## src/rtl/mmio_bus_ctrl.sv

```systemverilog
// Memory-mapped bus controller: decodes core accesses onto N base/mask slave
// regions with req/ack handshake, per-access timeout and sticky error capture.
module mmio_bus_ctrl #(
    parameter int DATA_WIDTH = 32,
    parameter int ADDR_WIDTH = 32,
    parameter int N_SLAVES   = 4,
    parameter logic [N_SLAVES*ADDR_WIDTH-1:0] BASE_ADDRS = {N_SLAVES{32'h0}},
    parameter logic [N_SLAVES*ADDR_WIDTH-1:0] ADDR_MASKS = {N_SLAVES{32'hFFFF_0000}},
    parameter int TIMEOUT    = 15
) (
    input  logic                           clk,
    input  logic                           rst,
    input  logic                           m_req,
    input  logic                           m_we,
    input  logic [ADDR_WIDTH-1:0]          m_addr,
    input  logic [DATA_WIDTH-1:0]          m_wdata,
    output logic [DATA_WIDTH-1:0]          m_rdata,
    output logic                           m_ready,
    output logic                           m_err,
    output logic [N_SLAVES-1:0]            s_sel,
    output logic                           s_we,
    output logic [ADDR_WIDTH-1:0]          s_addr,
    output logic [DATA_WIDTH-1:0]          s_wdata,
    input  logic [N_SLAVES*DATA_WIDTH-1:0] s_rdata,
    input  logic [N_SLAVES-1:0]            s_ack,
    output logic                           err_valid,
    output logic [ADDR_WIDTH-1:0]          err_addr,
    input  logic                           err_clr
);

    // state  | meaning
    // IDLE   | waiting for m_req; address decoded on request
    // ACCESS | one slave selected, waiting for its s_ack or the timeout
    // RESP   | m_ready pulse (m_err on decode miss or timeout)
    typedef enum logic [1:0] {
        IDLE   = 2'd0,
        ACCESS = 2'd1,
        RESP   = 2'd2
    } state_t;

    // Timeout is a down-counter holding the ACCESS cycles still allowed.
    localparam logic [7:0] TO_LOAD = 8'(TIMEOUT - 1);

    state_t                  state_q, state_d;
    logic [7:0]              cnt_q, cnt_d;
    logic [ADDR_WIDTH-1:0]   req_addr_q, req_addr_d;
    logic [N_SLAVES-1:0]     sel_d;
    logic                    we_d;
    logic [ADDR_WIDTH-1:0]   saddr_d;
    logic [DATA_WIDTH-1:0]   swdata_d;
    logic [DATA_WIDTH-1:0]   rdata_d;
    logic                    ready_d;
    logic                    merr_d;
    logic                    err_valid_d;
    logic [ADDR_WIDTH-1:0]   err_addr_d;
    logic                    new_err;
    logic [ADDR_WIDTH-1:0]   new_err_addr;

    logic [ADDR_WIDTH-1:0]   region_mask [N_SLAVES];
    logic [ADDR_WIDTH-1:0]   region_base [N_SLAVES];
    logic [DATA_WIDTH-1:0]   slave_rdata [N_SLAVES];

    logic                    hit;
    logic [N_SLAVES-1:0]     hit_sel;
    logic [ADDR_WIDTH-1:0]   hit_off;
    logic [DATA_WIDTH-1:0]   sel_rdata;
    logic                    ack_sel;

    for (genvar g = 0; g < N_SLAVES; g++) begin : g_slice
        assign region_mask[g] = ADDR_MASKS[g*ADDR_WIDTH +: ADDR_WIDTH];
        assign region_base[g] = BASE_ADDRS[g*ADDR_WIDTH +: ADDR_WIDTH] & region_mask[g];
        assign slave_rdata[g] = s_rdata[g*DATA_WIDTH +: DATA_WIDTH];
    end

    // Scan from the top so the lowest matching index is the last to win.
    always_comb begin
        hit     = 1'b0;
        hit_sel = '0;
        hit_off = '0;
        for (int i = N_SLAVES - 1; i >= 0; i--) begin
            if ((m_addr & region_mask[i]) == region_base[i]) begin
                hit        = 1'b1;
                hit_sel    = '0;
                hit_sel[i] = 1'b1;
                hit_off    = m_addr & ~region_mask[i];
            end
        end
    end

    always_comb begin
        sel_rdata = '0;
        for (int i = 0; i < N_SLAVES; i++) begin
            if (s_sel[i]) begin
                sel_rdata = sel_rdata | slave_rdata[i];
            end
        end
    end

    assign ack_sel = |(s_ack & s_sel);

    always_comb begin
        state_d      = state_q;
        cnt_d        = cnt_q;
        req_addr_d   = req_addr_q;
        sel_d        = s_sel;
        we_d         = s_we;
        saddr_d      = s_addr;
        swdata_d     = s_wdata;
        rdata_d      = m_rdata;
        ready_d      = 1'b0;
        merr_d       = 1'b0;
        new_err      = 1'b0;
        new_err_addr = '0;

        case (state_q)
            IDLE: begin
                if (m_req) begin
                    req_addr_d = m_addr;
                    if (hit) begin
                        state_d  = ACCESS;
                        sel_d    = hit_sel;
                        we_d     = m_we;
                        saddr_d  = hit_off;
                        swdata_d = m_wdata;
                        cnt_d    = TO_LOAD;
                    end else begin
                        state_d      = RESP;
                        ready_d      = 1'b1;
                        merr_d       = 1'b1;
                        new_err      = 1'b1;
                        new_err_addr = m_addr;
                        if (!m_we) begin
                            rdata_d = '0;
                        end
                    end
                end
            end
            ACCESS: begin
                // An ack in the last allowed cycle still completes normally.
                if (ack_sel) begin
                    if (!s_we) begin
                        rdata_d = sel_rdata;
                    end
                    sel_d   = '0;
                    we_d    = 1'b0;
                    state_d = RESP;
                    ready_d = 1'b1;
                end else if (cnt_q == 8'd0) begin
                    if (!s_we) begin
                        rdata_d = '0;
                    end
                    sel_d        = '0;
                    we_d         = 1'b0;
                    state_d      = RESP;
                    ready_d      = 1'b1;
                    merr_d       = 1'b1;
                    new_err      = 1'b1;
                    new_err_addr = req_addr_q;
                end else begin
                    cnt_d = cnt_q - 8'd1;
                end
            end
            RESP: begin
                state_d = IDLE;
            end
            default: begin
                state_d = IDLE;
            end
        endcase

        // A clear that coincides with a new error keeps the new one.
        err_valid_d = err_valid;
        err_addr_d  = err_addr;
        if (new_err && (err_clr || !err_valid)) begin
            err_valid_d = 1'b1;
            err_addr_d  = new_err_addr;
        end else if (err_clr) begin
            err_valid_d = 1'b0;
            err_addr_d  = '0;
        end
    end

    always_ff @(posedge clk) begin
        if (rst) begin
            state_q    <= IDLE;
            cnt_q      <= '0;
            req_addr_q <= '0;
            s_sel      <= '0;
            s_we       <= 1'b0;
            s_addr     <= '0;
            s_wdata    <= '0;
            m_rdata    <= '0;
            m_ready    <= 1'b0;
            m_err      <= 1'b0;
            err_valid  <= 1'b0;
            err_addr   <= '0;
        end else begin
            state_q    <= state_d;
            cnt_q      <= cnt_d;
            req_addr_q <= req_addr_d;
            s_sel      <= sel_d;
            s_we       <= we_d;
            s_addr     <= saddr_d;
            s_wdata    <= swdata_d;
            m_rdata    <= rdata_d;
            m_ready    <= ready_d;
            m_err      <= merr_d;
            err_valid  <= err_valid_d;
            err_addr   <= err_addr_d;
        end
    end

endmodule

```

## config.mk

```make
export PLATFORM = ihp-sg13g2
export DESIGN_NAME = mmio_bus_ctrl
export DESIGN_NICKNAME = d
export VERILOG_FILES = /design/src/rtl/mmio_bus_ctrl.sv
export SDC_FILE = /design/constraint.sdc
export NUM_CORES = 1
export LEC_CHECK = 0
export BUFFER_PORTS_ARGS = -buffer_cell sg13g2_buf_2
export CORE_MARGIN = 22
export CORE_UTILIZATION = 45
export DETAILED_ROUTE_END_ITERATION = 10
export GPL_ROUTABILITY_DRIVEN = 0
export PLACE_DENSITY = 0.79
export SYNTH_ARGS = -nofsm -noshare
export SYNTH_HDL_FRONTEND = slang
export SYNTH_SLANG_ARGS = --single-unit
```

## constraint.sdc

```tcl
create_clock -name clk -period 1.3 [get_ports clk]
set_clock_uncertainty 0.05 [all_clocks]
set_input_delay 0.13 -clock clk [delete_from_list [all_inputs] [get_ports clk]]
set_output_delay 0.13 -clock clk [all_outputs]
set_load 0.01 [all_outputs]
```

* Yosys cells after proc, flatten, opt, wreduce, memory -nomap -nowiden *
Cells that the tools add are included.

storage, ports and cells
  bits of input ports = 201
  register bits = 178
  word-level logic and storage cells = 93

operators by class
  reductions and logical operators = 15
  bitwise gates (word level) = 4
  mux-type cells = 51
  add/subtract/negate cells = 1
  equality and inequality tests = 10

operators by type and width
  operator               number
  $mux W32               17
  $pmux W32 S2           2
  $or A32 B32 Y32        3
  $logic_not A32 Y1      1
  $mux W8                4
  $mux W16               1
  $mux W4                4
  $pmux W8 S2            1
  $mux W1                13
  $ne A2 B2 Y1 const B   6
  $ne A3 B3 Y1 const B   3
  $logic_not A8 Y1       1
  $mux W2                4
  $pmux W4 S2            1
  $sub A8 B1 Y8 const B  1
  $reduce_and A7 Y1      1
  $pmux W1 S2            3
  $reduce_and A5 Y1      1
  $and A4 B4 Y4          1
  $pmux W2 S2            1
  $reduce_and A2 Y1      2
  $reduce_and A4 Y1      1
  $reduce_bool A2 Y1     2
  $reduce_or A4 Y1       1
  other kinds (6)        6

* Logic depth before layout (Yosys ltp) *
Gate-level depths: netlist of the first run.

  depth after elaboration = 10
  gate-level depth with buffers = 9
  gate-level depth less buffers = 5

* Worst setup path after synthesis of the first run *
Ideal clock, no wire load.

  kind = reg2reg
  from = reg cnt_q[0]
  to = reg err_addr[10]
  setup time = 0.119 ns
  path buffers = 4
  data arrival time = 1.150 ns
  cell stages (with the launch flop) = 10
  path slack = -0.019 ns
  cells stage by stage = dfrbpq_1 > buf_8 > nor4_2 > and4_1 > buf_8 > a21oi_2 > a21o_1 > buf_4 > buf_8 > a21o_1

on the way
  cells in the longest elaborated chain, start to end = 6
  elaborated cells on any way between the ends = 10

RTL lines
  item                                                   RTL line  text
  start, declared                                        45        logic [7:0] cnt_q, cnt_d;
  start signal, assigned                                 199       cnt_q <= cnt_d;
  $logic_not A8 Y1 *                                     148       end else if (cnt_q == 8'd0) begin
  $mux W1                                                148
  $mux W1                                                140       if (ack_sel) begin
  $pmux W1 S2                                            115       case (state_q)
  $logic_and A1 B1 Y1                                    174       if (new_err && (err_clr || !err_valid)) begin
  $mux W32 / $reduce_bool A2 Y1 (equally long branches)  -
  end signal, assigned                                   209       err_addr <= err_addr_d;
  end, declared                                          27        output logic [ADDR_WIDTH-1:0] err_addr,

Mark *: on every way between the ends. The rest lies on a longest branch, timed or not.
A chain may end at the register's enable or synchronous reset.

* Worst setup path after layout of the first run *
  from = reg cnt_q[7]
  to = reg err_addr[19]

Same word-level chain as after synthesis.

==> flow_metrics.env, run 1 <==
export IMPL_drive_above_1_share_pct=25.73
export IMPL_setup_tns_final_ns=-0.06856
export IMPL_clk_pin_slew_worst_paths_ns=0.03
export IMPL_seq_area_mm2=0.007793
export IMPL_port_buffers=218
export IMPL_grt_pass1_wl_um=52860
export IMPL_period_needed_ns=1.319
export IMPL_min_delay_start="m_req"
export IMPL_antenna_found_initial=0
export IMPL_finalCritPeriodShare_pct=101.5
export IMPL_ios=337
export IMPL_rr_worst_depth=8
export IMPL_gr_total_overflow=0
export IMPL_cts_root_buf="buf_8"
export IMPL_grt_max_degree=17
export IMPL_first_pass_iters=5
export IMPL_yosysTopAreaCellShare_pct=58.65
export IMPL_fillers=1286
export IMPL_globalRoutemetal2Util_pct=26.96
export IMPL_r2r_start="cnt_q[7]"
export IMPL_drt_iter0_markers=442
export IMPL_clock_sinks=159
export IMPL_worstPathMaxFanout=6
export IMPL_numCtsBuffers=49
export IMPL_vias=7293
export IMPL_wl_per_cell_um=25.60
export IMPL_syn_area_mm2=0.01328
export IMPL_max_cap_violations=0
export IMPL_area_delta_synth_final_pct=54.70
export IMPL_worst_setup_path_type="reg2reg"
export IMPL_dp_final_hpwl_um=25510
export IMPL_hold_viol=0
export IMPL_yosysTopAreaCell="dfrbpq_1"
export IMPL_cpPeakStageDelay_ns=0.26
export IMPL_multi_input_area_mm2=0.004567
export IMPL_fp_dieW_um=215.8
export IMPL_grt_setup_unrepaired="true"
export IMPL_synth_common_cells="207 x nand2_1, 159 x dfrbpq_1, 98 x a21oi_1"
export IMPL_crit_top_cell="o21ai_1"
export IMPL_power_leakage_nw=712.4
export IMPL_endpoint_kind="register"
export IMPL_slew_limit_headroom_pct=92.00
export IMPL_yosysMostFrequentCell="nand2_1"
export IMPL_totalPowerFinal_mw=12.89
export IMPL_vdd_drop_max_uv=13130
export IMPL_ys_flop_type="dfrbpq_1"
export IMPL_synth_cell_types=30
export IMPL_ant_nets=0
export IMPL_use_metal4_pct=1.223
export IMPL_die_area_mm2=0.04657
export IMPL_dieHeight_um=215.8
export IMPL_status="finished with violations"
export IMPL_finalWorstSetupSlack_ns=-0.01939
export IMPL_power_density_mw_per_mm2=627.3
export IMPL_critPathLaunchType="register"
export IMPL_cts_tree="built"
export IMPL_nWellTaps=0
export IMPL_diodes=0
export IMPL_hp_class="in2reg"
export IMPL_synth_warnings=1
export IMPL_detail_route_vias_per_cell=5.198
export IMPL_syn_area_per_cell_um2=17.25
export IMPL_wl_um=35920
export IMPL_drc=0
export IMPL_initial_core_util_pct=45.56
export IMPL_crit_arrival_ns=1.50
export IMPL_crit_required_ns=1.48
export IMPL_rows=45
export IMPL_slowest_stage="and4_2"
export IMPL_cts_htree_levels=5
export IMPL_grt_pass1_vias=7444
export IMPL_core_region_area_mm2=0.02915
export IMPL_ys_seq_area_share_pct=58.65
export IMPL_yosys_top_cells_area="dfrbpq_1 59%, nand2_1 11%, a21oi_1 6.7%, o21ai_1 3.7%, buf_1 2.7%"
export IMPL_min_delay_path_depth=4
export IMPL_crit_chain="nor4_2 > and4_2 > a21oi_2 > buf_2 > o21ai_1 > buf_4 > buf_8 > o21ai_1"
export IMPL_fmax_mhz=757.9
export IMPL_worst_r2r_setup_slack_ns=-0.02
export IMPL_clock_path_buffers=3
export IMPL_clkLatencyLatePin_ns=0.37
export IMPL_ys_seq_elements=159
export IMPL_r2r_end="err_addr[19]"
export IMPL_grt_usage_pct=10.15
export IMPL_grt_busiest_layer="Metal2"
export IMPL_tightest_slew_ns=0.2006
export IMPL_grt_util_metal3_pct=14.08
export IMPL_setup_viol=9
export IMPL_drv_slew=0
export IMPL_fin_util_pct=70.49
export IMPL_min_to="s_we"
export IMPL_violations="fanout limit, setup timing"
export IMPL_synth_cells=770
export IMPL_nNetsFinal=1605
export IMPL_drv_fanout=1
## cells by family (layout without fill, tap and decap cells)
| logic type | count (synthesis) | after routing | share of synthesized area [%] |
|---|---|---|---|
| compound gates | 201 | 201 | 15.02 |
| buf+inv | 96 | 553 | 7.131 |
| flops | 159 | 159 | 58.65 |
| other cells | 2 | 178 | 0.1093 |
| simple gates | 312 | 312 | 19.09 |
## layer usage
metal / routed length, µm / part of all wire, %
Metal5: 0 / 0
Metal4: 2333 / 6.5
Metal3: 14040 / 39
Metal2: 19550 / 54
## metrics by stage
step,cell area [µm²],worst slack (ns),hold WS (ns),cells
3_3_place_gp,17090,-0.1385,0.2338,1231
4_1_cts,20340,-0.02557,0.007446,1386
5_1_grt,20550,-0.1123,0.04808,1403
2_1_floorplan,14560,0.04688,0.1756,946
6_report,20550,-0.01939,0.05718,1403
3_5_place_dp,17100,-0.1447,0.2394,1232
## where the power goes
part,internal [mW],total [mW],switching [mW]
registers,6.77,6.80,0.0381
logic,0.413,0.783,0.370
clock network,3.65,5.30,1.65
## worst max path at each step
stage | from | endpoint | slack, ns | cells after the start
3_5_place_dp | m_addr[31] | err_addr[20] | -0.14 | 10
3_3_place_gp | m_addr[31] | s_wdata[13] | -0.14 | 10
5_1_grt | cnt_q[7] | err_addr[19] | -0.11 | 8
6_report | cnt_q[7] | err_addr[19] | -0.02 | 8
2_1_floorplan | cnt_q[5] | err_addr[10] | 0.05 | 8
4_1_cts | cnt_q[6] | err_addr[20] | -0.03 | 8
## state kept, by name, indices dropped and copies added (netlist names), 2 cells and up
register	flops
err_addr	32
req_addr_q	32
s_addr	16
cnt_q	8
m_rdata	32
s_wdata	32
state_q	2
## worst max-delay path: cells and delay by family, from the launching register on
family / cells / cell delay, ns
simple gates: 2 / 0.43
compound gates: 3 / 0.21
flops: 1 / 0.19
buf+inv: 3 / 0.30
## cell usage in the layout, fill, tap and decap left out, types with 2 or more instances in the layout
| master | n |
|---|---|
| buf_8 | 51 |
| or3_1 | 2 |
| tiehi | 159 |
| nand2b_1 | 35 |
| nand2_2 | 10 |
| buf_2 | 241 |
| nor3_1 | 5 |
| nand3_1 | 17 |
| a21oi_1 | 96 |
| tielo | 19 |
| buf_16 | 17 |
| a21oi_2 | 14 |
| o21ai_1 | 54 |
| dfrbpq_2 | 2 |
| buf_4 | 13 |
| nor4_2 | 6 |
| a21o_1 | 17 |
| nor2_1 | 15 |
| nor2_2 | 3 |
| dfrbpq_1 | 157 |
| dlygate4sd3_1 | 100 |
| nand2_1 | 207 |
| a221oi_1 | 2 |
| nor2b_1 | 4 |
| inv_1 | 21 |
| a22oi_1 | 17 |
| buf_1 | 110 |
## repair_timing
item,4_1_cts,5_1_grt
pin swaps,6,18
endpoints found under the hold margin,124,0
hold buffers,100,0
resized for setup,12,17
setup endpoints to repair,76,100
setup buffers,4,17
## final cells by class
type,instances,share of cell area [%]
clock inverter,1,0.02649
inverter,20,0.5298
tie,178,6.288
clock buffer,49,7.321
multi-input combinational,513,22.23
timing repair buffer,483,25.68
sequential,159,37.93
Power figures use the tool's default switching activity.
==> inputs of run 2 (changes only) <==
==> config.mk (replaced) <==
export PLATFORM = ihp-sg13g2
export DESIGN_NAME = mmio_bus_ctrl
export DESIGN_NICKNAME = d
export VERILOG_FILES = /design/src/rtl/mmio_bus_ctrl.sv
export SDC_FILE = /design/constraint.sdc
export NUM_CORES = 1
export LEC_CHECK = 0
export CAP_MARGIN = 30
export CORE_MARGIN = 22
export CORE_UTILIZATION = 55
export DETAILED_ROUTE_END_ITERATION = 10
export DONT_BUFFER_PORTS = 1
export GPL_ROUTABILITY_DRIVEN = 0
export PLACE_DENSITY = 0.77
export SYNTH_ARGS = -nofsm -noshare
export SYNTH_HDL_FRONTEND = slang
export SYNTH_SLANG_ARGS = --single-unit
==> run 2 against run 1 <==
  * The flow still finishes with violations (fanout limit, setup timing)
  * Largest power group unchanged
  * Setup slack lost 0.080 ns
  * Combinational power decreased by 18%
  * Non-clock buffer count is 240 lower
  * Register-to-register slack got worse by 0.08 ns
  * Final cell count decreased by 17%
==> flow_metrics.env, run 2 (synthesis results as in run 1) <==
export IMPL_worstPathMaxFanout=8
export IMPL_stdcell_count=1163
export IMPL_rows=40
export IMPL_slew_limit_headroom_pct=90.02
export IMPL_clkPwrFrac_pct=41.7
export IMPL_initial_core_util_pct=56.66
export IMPL_crit_family="buffers and inverters"
export IMPL_status="finished with violations"
export IMPL_violations="fanout limit, setup timing"
export IMPL_wl_metal4_um=2353
export IMPL_worst_setup_path_type="reg2reg"
export IMPL_power_leakage_nw=469.9
export IMPL_tightest_slew_ns=0.2503
export IMPL_mostFrequentLayoutCell="nand2_1"
export IMPL_vdd_drop_max_uv=16120
export IMPL_switching_share_pct=16.15
export IMPL_pwr_share_comb_pct=5.0
export IMPL_fmax_mhz=714.6
export IMPL_numCtsBuffers=49
export IMPL_crit_required_ns=1.49
export IMPL_dieHeight_um=199.4
export IMPL_crit_chain="nor4_2 > buf_1 > a221oi_1 > buf_1 > or2_1 > nor2_2 > buf_8 > buf_16 > buf_16 > o21ai_1"
export IMPL_hold_viol=0
export IMPL_globalRoutemetal2Util_pct=31.58
export IMPL_gr_total_overflow=0
export IMPL_wl_um=37120
export IMPL_antenna_found_initial=0
export IMPL_grt_usage_pct=11.66
export IMPL_totalPowerFinal_mw=12.81
export IMPL_numPlacedInstances=962
export IMPL_p_int_mw=10.74
export IMPL_clock_sinks=159
export IMPL_cpPeakStageDelay_ns=0.20
export IMPL_slowest_stage="dfrbpq_2"
export IMPL_worst_hold_slack_ns=0.006484
export IMPL_seq_power_share_pct=53.3
export IMPL_cts_root_buf="buf_8"
export IMPL_port_buffers=0
export IMPL_layout_common_cells="203 x nand2_1, 159 x tiehi, 157 x dfrbpq_1, 132 x dlygate4sd3_1, 93 x a21oi_1"
export IMPL_hp_class="in2reg"
export IMPL_grt_setup_unrepaired="true"
export IMPL_grt_util_metal3_pct=16.65
export IMPL_nWellTaps=0
export IMPL_drive_above_1_share_pct=13.24
export IMPL_use_metal4_pct=0.1465
export IMPL_endpoint_kind="register"
export IMPL_routed_wl_metal3_um=14940
export IMPL_grt_max_degree=132
export IMPL_finalWorstSetupSlack_ns=-0.09947
export IMPL_grt_pass1_vias=6698
export IMPL_area_delta_synth_final_pct=42.54
export IMPL_critPathLaunchType="register"
export IMPL_cts_tree="built"
export IMPL_power_density_mw_per_mm2=676.8
export IMPL_crit_arrival_ns=1.59
export IMPL_clkLatencyLatePin_ns=0.37
export IMPL_switchingPower_mw=2.070
export IMPL_period_needed_ns=1.399
export IMPL_ant_nets=0
export IMPL_max_cap_violations=0
export IMPL_clock_path_buffers=3
export IMPL_wl_per_cell_um=31.92
export IMPL_fp_dieW_um=199.4
export IMPL_clk_pin_slew_worst_paths_ns=0.03
export IMPL_diodes=0
export IMPL_grt_busiest_layer="Metal2"
export IMPL_core_region_area_mm2=0.02344
export IMPL_vias=6972
export IMPL_ios=337
export IMPL_first_pass_iters=4
export IMPL_drt_iter0_markers=587
export IMPL_finalCritPeriodShare_pct=107.7
export IMPL_drc=0
export IMPL_grt_pass1_wl_um=51850
export IMPL_setup_tns_final_ns=-2.295
export IMPL_die_area_mm2=0.03976
export IMPL_nNetsFinal=1365
export IMPL_postPlaceCellArea_mm2=0.01468
export IMPL_drv_fanout=2
export IMPL_setup_viol=53
export IMPL_dp_final_hpwl_um=22010
export IMPL_cts_htree_levels=5
export IMPL_path_buf_inv=5
export IMPL_detail_route_vias_per_cell=5.995
export IMPL_drv_slew=0
export IMPL_wl_metal2_um=19830
export IMPL_design_area_mm2=0.01893
## run 2: changes by cell type in the layout (fill, tap and decap cells not counted), sizes merged
cell / change
dlygate4sd3: +32
buf: -272
## run 2: worst min-delay path, cell delays in order
cell,delay [ns]
nor4_2,0.04
buf_1,0.10
nand2_1,0.06
o21ai_1,0.05
## run 2: cell type report
class,instances,area (µm²)
Clock buffer,49,1504
Clock inverter,1,5.443
Fill cell,762,4511
Inverter,20,108.9
Multi-Input combinational cell,513,4625
Sequential cell,159,7793
Tie cell,178,1292
Timing Repair Buffer,243,3603
## run 2: path summary, 6_finish.rpt
| kind | depth (start not counted) | slack [ns] | endpoint | from |
|---|---|---|---|---|
| setup reg to reg | 10 | -0.1 | m_rdata[29] | cnt_q[2] |
| setup / recovery | 10 | -0.1 | m_rdata[29] | cnt_q[2] |
| hold reg to reg | 2 | 0.25 | req_addr_q[2] | req_addr_q[2] |
| hold / removal | 4 | 0.006 | m_rdata[7] | rst |
## run 2: metal layers
| metal | share of wire, % | up-vias |
|---|---|---|
| Metal5 | 0.013 | - |
| Metal1 | - | 3287 |
| Metal2 | 53 | 3343 |
| Metal3 | 40 | 340 |
| Metal4 | 6.3 | 2 |
## run 2: metrics by stage
step	util (%)	setup WS, ns
after global placement	62.63	-0.1282
after global routing	80.76	-0.1897
final	80.76	-0.09947
after CTS	79.09	-0.03934
after detailed placement	62.63	-0.1516
after floorplan	-	0.04688
## run 2: power groups by stage
stage	Clock [mW]	Sequential [mW]	Combinational, mW
after floorplan	0	6.86	0.273
after global placement	0	6.88	0.288
after detailed placement	0	6.88	0.294
after CTS	5.31	6.83	0.528
after global routing	5.57	6.84	0.690
final	5.34	6.83	0.643
## run 2: timing repair
item                       CTS  global route
resized for setup           19            36
pin swaps                    7            50
hold endpoints to repair   159            95
hold buffers               131             2
setup buffers               10            10
setup endpoints to repair   57            82
==> inputs of run 3 (changes only) <==
--- a/config.mk
+++ b/config.mk
@@ -12,6 +12,8 @@
 export DONT_BUFFER_PORTS = 1
 export GPL_ROUTABILITY_DRIVEN = 0
 export PLACE_DENSITY = 0.77
+export SETUP_SLACK_MARGIN = 0.4
+export SLEW_MARGIN = 15
 export SYNTH_ARGS = -nofsm -noshare
 export SYNTH_HDL_FRONTEND = slang
 export SYNTH_SLANG_ARGS = --single-unit
==> run 3 against run 2 <==
  * The run ends with hold timing, fanout limit, setup timing unresolved
  * Non-clock buffer count fell by 12
  * Final cell count decreased by 0.95%
  * First-iteration DRC count is 22% lower
  * Hold slack worse by 0.21 ns
  * Total power shrank 0.35%
  * Die area unchanged
  * Utilization up 1.0 points
  * Critical endpoint is now m_rdata[28]
  * Largest cell class unchanged
  * Largest power group unchanged
==> flow_metrics.env, run 3 (synthesis results as in run 1) <==
export IMPL_status="finished with violations"
export IMPL_violations="hold timing, fanout limit, setup timing"
export IMPL_worstPathMaxFanout=5
export IMPL_hold_viol=127
export IMPL_rr_worst_depth=8
export IMPL_grt_pass1_vias=6665
export IMPL_setup_tns_final_ns=-0.6842
export IMPL_seq_area_mm2=0.007802
export IMPL_dp_final_hpwl_um=22290
export IMPL_drt_iter0_markers=460
export IMPL_postCtsHoldBufs=98
export IMPL_ios=337
export IMPL_grt_max_degree=132
export IMPL_rows=40
export IMPL_endpoint_kind="register"
export IMPL_diodes=0
export IMPL_r2r_end="m_rdata[28]"
export IMPL_stdcell_count=1152
export IMPL_slowest_stage="dfrbpq_2"
export IMPL_cts_htree_levels=5
export IMPL_period_needed_ns=1.346
export IMPL_multi_input_area_mm2=0.005030
export IMPL_worst_r2r_setup_slack_ns=-0.05
export IMPL_fmax_mhz=742.8
export IMPL_drv_slew=0
export IMPL_grt_pass1_wl_um=51640
export IMPL_finalCritPeriodShare_pct=103.6
export IMPL_crit_chain="nor4_2 > buf_1 > a221oi_1 > or2_1 > nor2_2 > buf_2 > buf_8 > o21ai_1"
export IMPL_crit_start="cnt_q[1]"
export IMPL_core_region_area_mm2=0.02344
export IMPL_cts_root_buf="buf_8"
export IMPL_layout_common_cells="163 x nand2_1, 159 x tiehi, 152 x dfrbpq_1, 98 x dlygate4sd3_1, 66 x buf_1"
export IMPL_grt_setup_unrepaired="true"
export IMPL_crit_required_ns=1.49
export IMPL_die_area_mm2=0.03976
export IMPL_port_buffers=0
export IMPL_gr_total_overflow=0
export IMPL_hp_class="in2reg"
export IMPL_nNetsFinal=1353
export IMPL_clkLatencyLatePin_ns=0.37
export IMPL_clock_path_buffers=3
export IMPL_drc=0
export IMPL_crit_end="m_rdata[28]"
export IMPL_crit_arrival_ns=1.53
export IMPL_place_ws_ns=-0.02888
export IMPL_design_area_mm2=0.01917
export IMPL_power_density_mw_per_mm2=666.2
export IMPL_clock_sinks=159
export IMPL_worst_hold_slack_ns=-0.2024
export IMPL_vias=6709
export IMPL_postPlaceCellArea_mm2=0.01483
export IMPL_fp_dieW_um=199.4
export IMPL_first_pass_iters=4
export IMPL_drv_fanout=1
export IMPL_setup_viol=38
export IMPL_fillers=781
export IMPL_max_cap_violations=0
export IMPL_clk_pin_slew_worst_paths_ns=0.03
export IMPL_critPathLaunchType="register"
export IMPL_tightest_slew_ns=0.2039
export IMPL_dieHeight_um=199.4
export IMPL_cts_tree="built"
export IMPL_detail_route_vias_per_cell=5.824
export IMPL_nWellTaps=0
export IMPL_worst_setup_path_type="reg2reg"
export IMPL_mostFrequentLayoutCell="nand2_1"
export IMPL_wl_um=35840
export IMPL_numCtsBuffers=49
export IMPL_wl_per_cell_um=31.11
export IMPL_cpPeakStageDelay_ns=0.19
export IMPL_power_leakage_nw=457.3
export IMPL_ant_nets=0
export IMPL_vdd_drop_max_uv=8418
export IMPL_slew_limit_headroom_pct=91.87
export IMPL_r2r_start="cnt_q[1]"
export IMPL_antenna_found_initial=0
export IMPL_grt_usage_pct=11.55
export IMPL_drive_above_1_share_pct=22.66
export IMPL_finalWorstSetupSlack_ns=-0.04631
export IMPL_initial_core_util_pct=56.66
export IMPL_area_delta_synth_final_pct=44.30
export IMPL_numPlacedInstances=959
## run 3: cell types whose count changed in the layout (fill, tap and decap cells not counted), sizes merged
cell,delta
buf,+23
dlygate4sd3,-34
## run 3: worst max-delay path, delay by kind of cell (launching register included)
family | cells | cell delay [ns]
AOI/OAI and AO/OA | 2 | 0.19
and+or+nand+nor | 3 | 0.48
buffers and inverters | 3 | 0.32
DFF | 1 | 0.19
## run 3: worst min path at each step
| stage | slack, ns | to | start | cells after the start |
|---|---|---|---|---|
| global placement | 0.18 | m_rdata[16] | s_rdata[16] | 2 |
| CTS | -0.15 | s_wdata[24] | rst | 1 |
| detailed placement | 0.18 | m_rdata[17] | s_rdata[17] | 2 |
| finish | -0.20 | cnt_q[6] | rst | 1 |
| global route | -0.13 | err_valid | err_clr | 2 |
| floorplan | 0.18 | m_rdata[0] | s_rdata[0] | 2 |
## run 3: timing repair
| action | 4_1_cts | 5_1_grt |
|---|---|---|
| pin swaps | 22 | 20 |
| setup buffers | 31 | 13 |
| hold endpoints to repair | 159 | 123 |
| resized for setup | 86 | 53 |
| setup endpoints to repair | 160 | 160 |
## run 3: stage by stage
| stage | utilization, % | power [mW] |
|---|---|---|
| global route | 81.76 | 13.06 |
| detailed placement | 63.27 | 7.167 |
| finish | 81.76 | 12.77 |
| floorplan | - | 7.140 |
| CTS | 79.88 | 12.66 |
| global placement | 63.27 | 7.160 |
## run 3: final cells by class
type	instances	share of cell area, %
clock buffer	50	7.886
tie	178	6.741
sequential	159	40.71
multi-input combinational	513	26.24
clock inverter	1	0.02840
timing repair buffer	231	17.83
inverter	20	0.5680
## run 3: routing by layer
layer	part of all wire, %	wire, µm	global-route usage [%]
Metal3	44	15640	17.66
Metal5	0	0	0
Metal4	4.2	1488	0.2705
Metal2	52	18720	29.66
## run 3: power by group
part / switching, mW / internal, mW
logic: 0.284 / 0.317
clock network: 1.68 / 3.66
registers: 0.0626 / 6.77
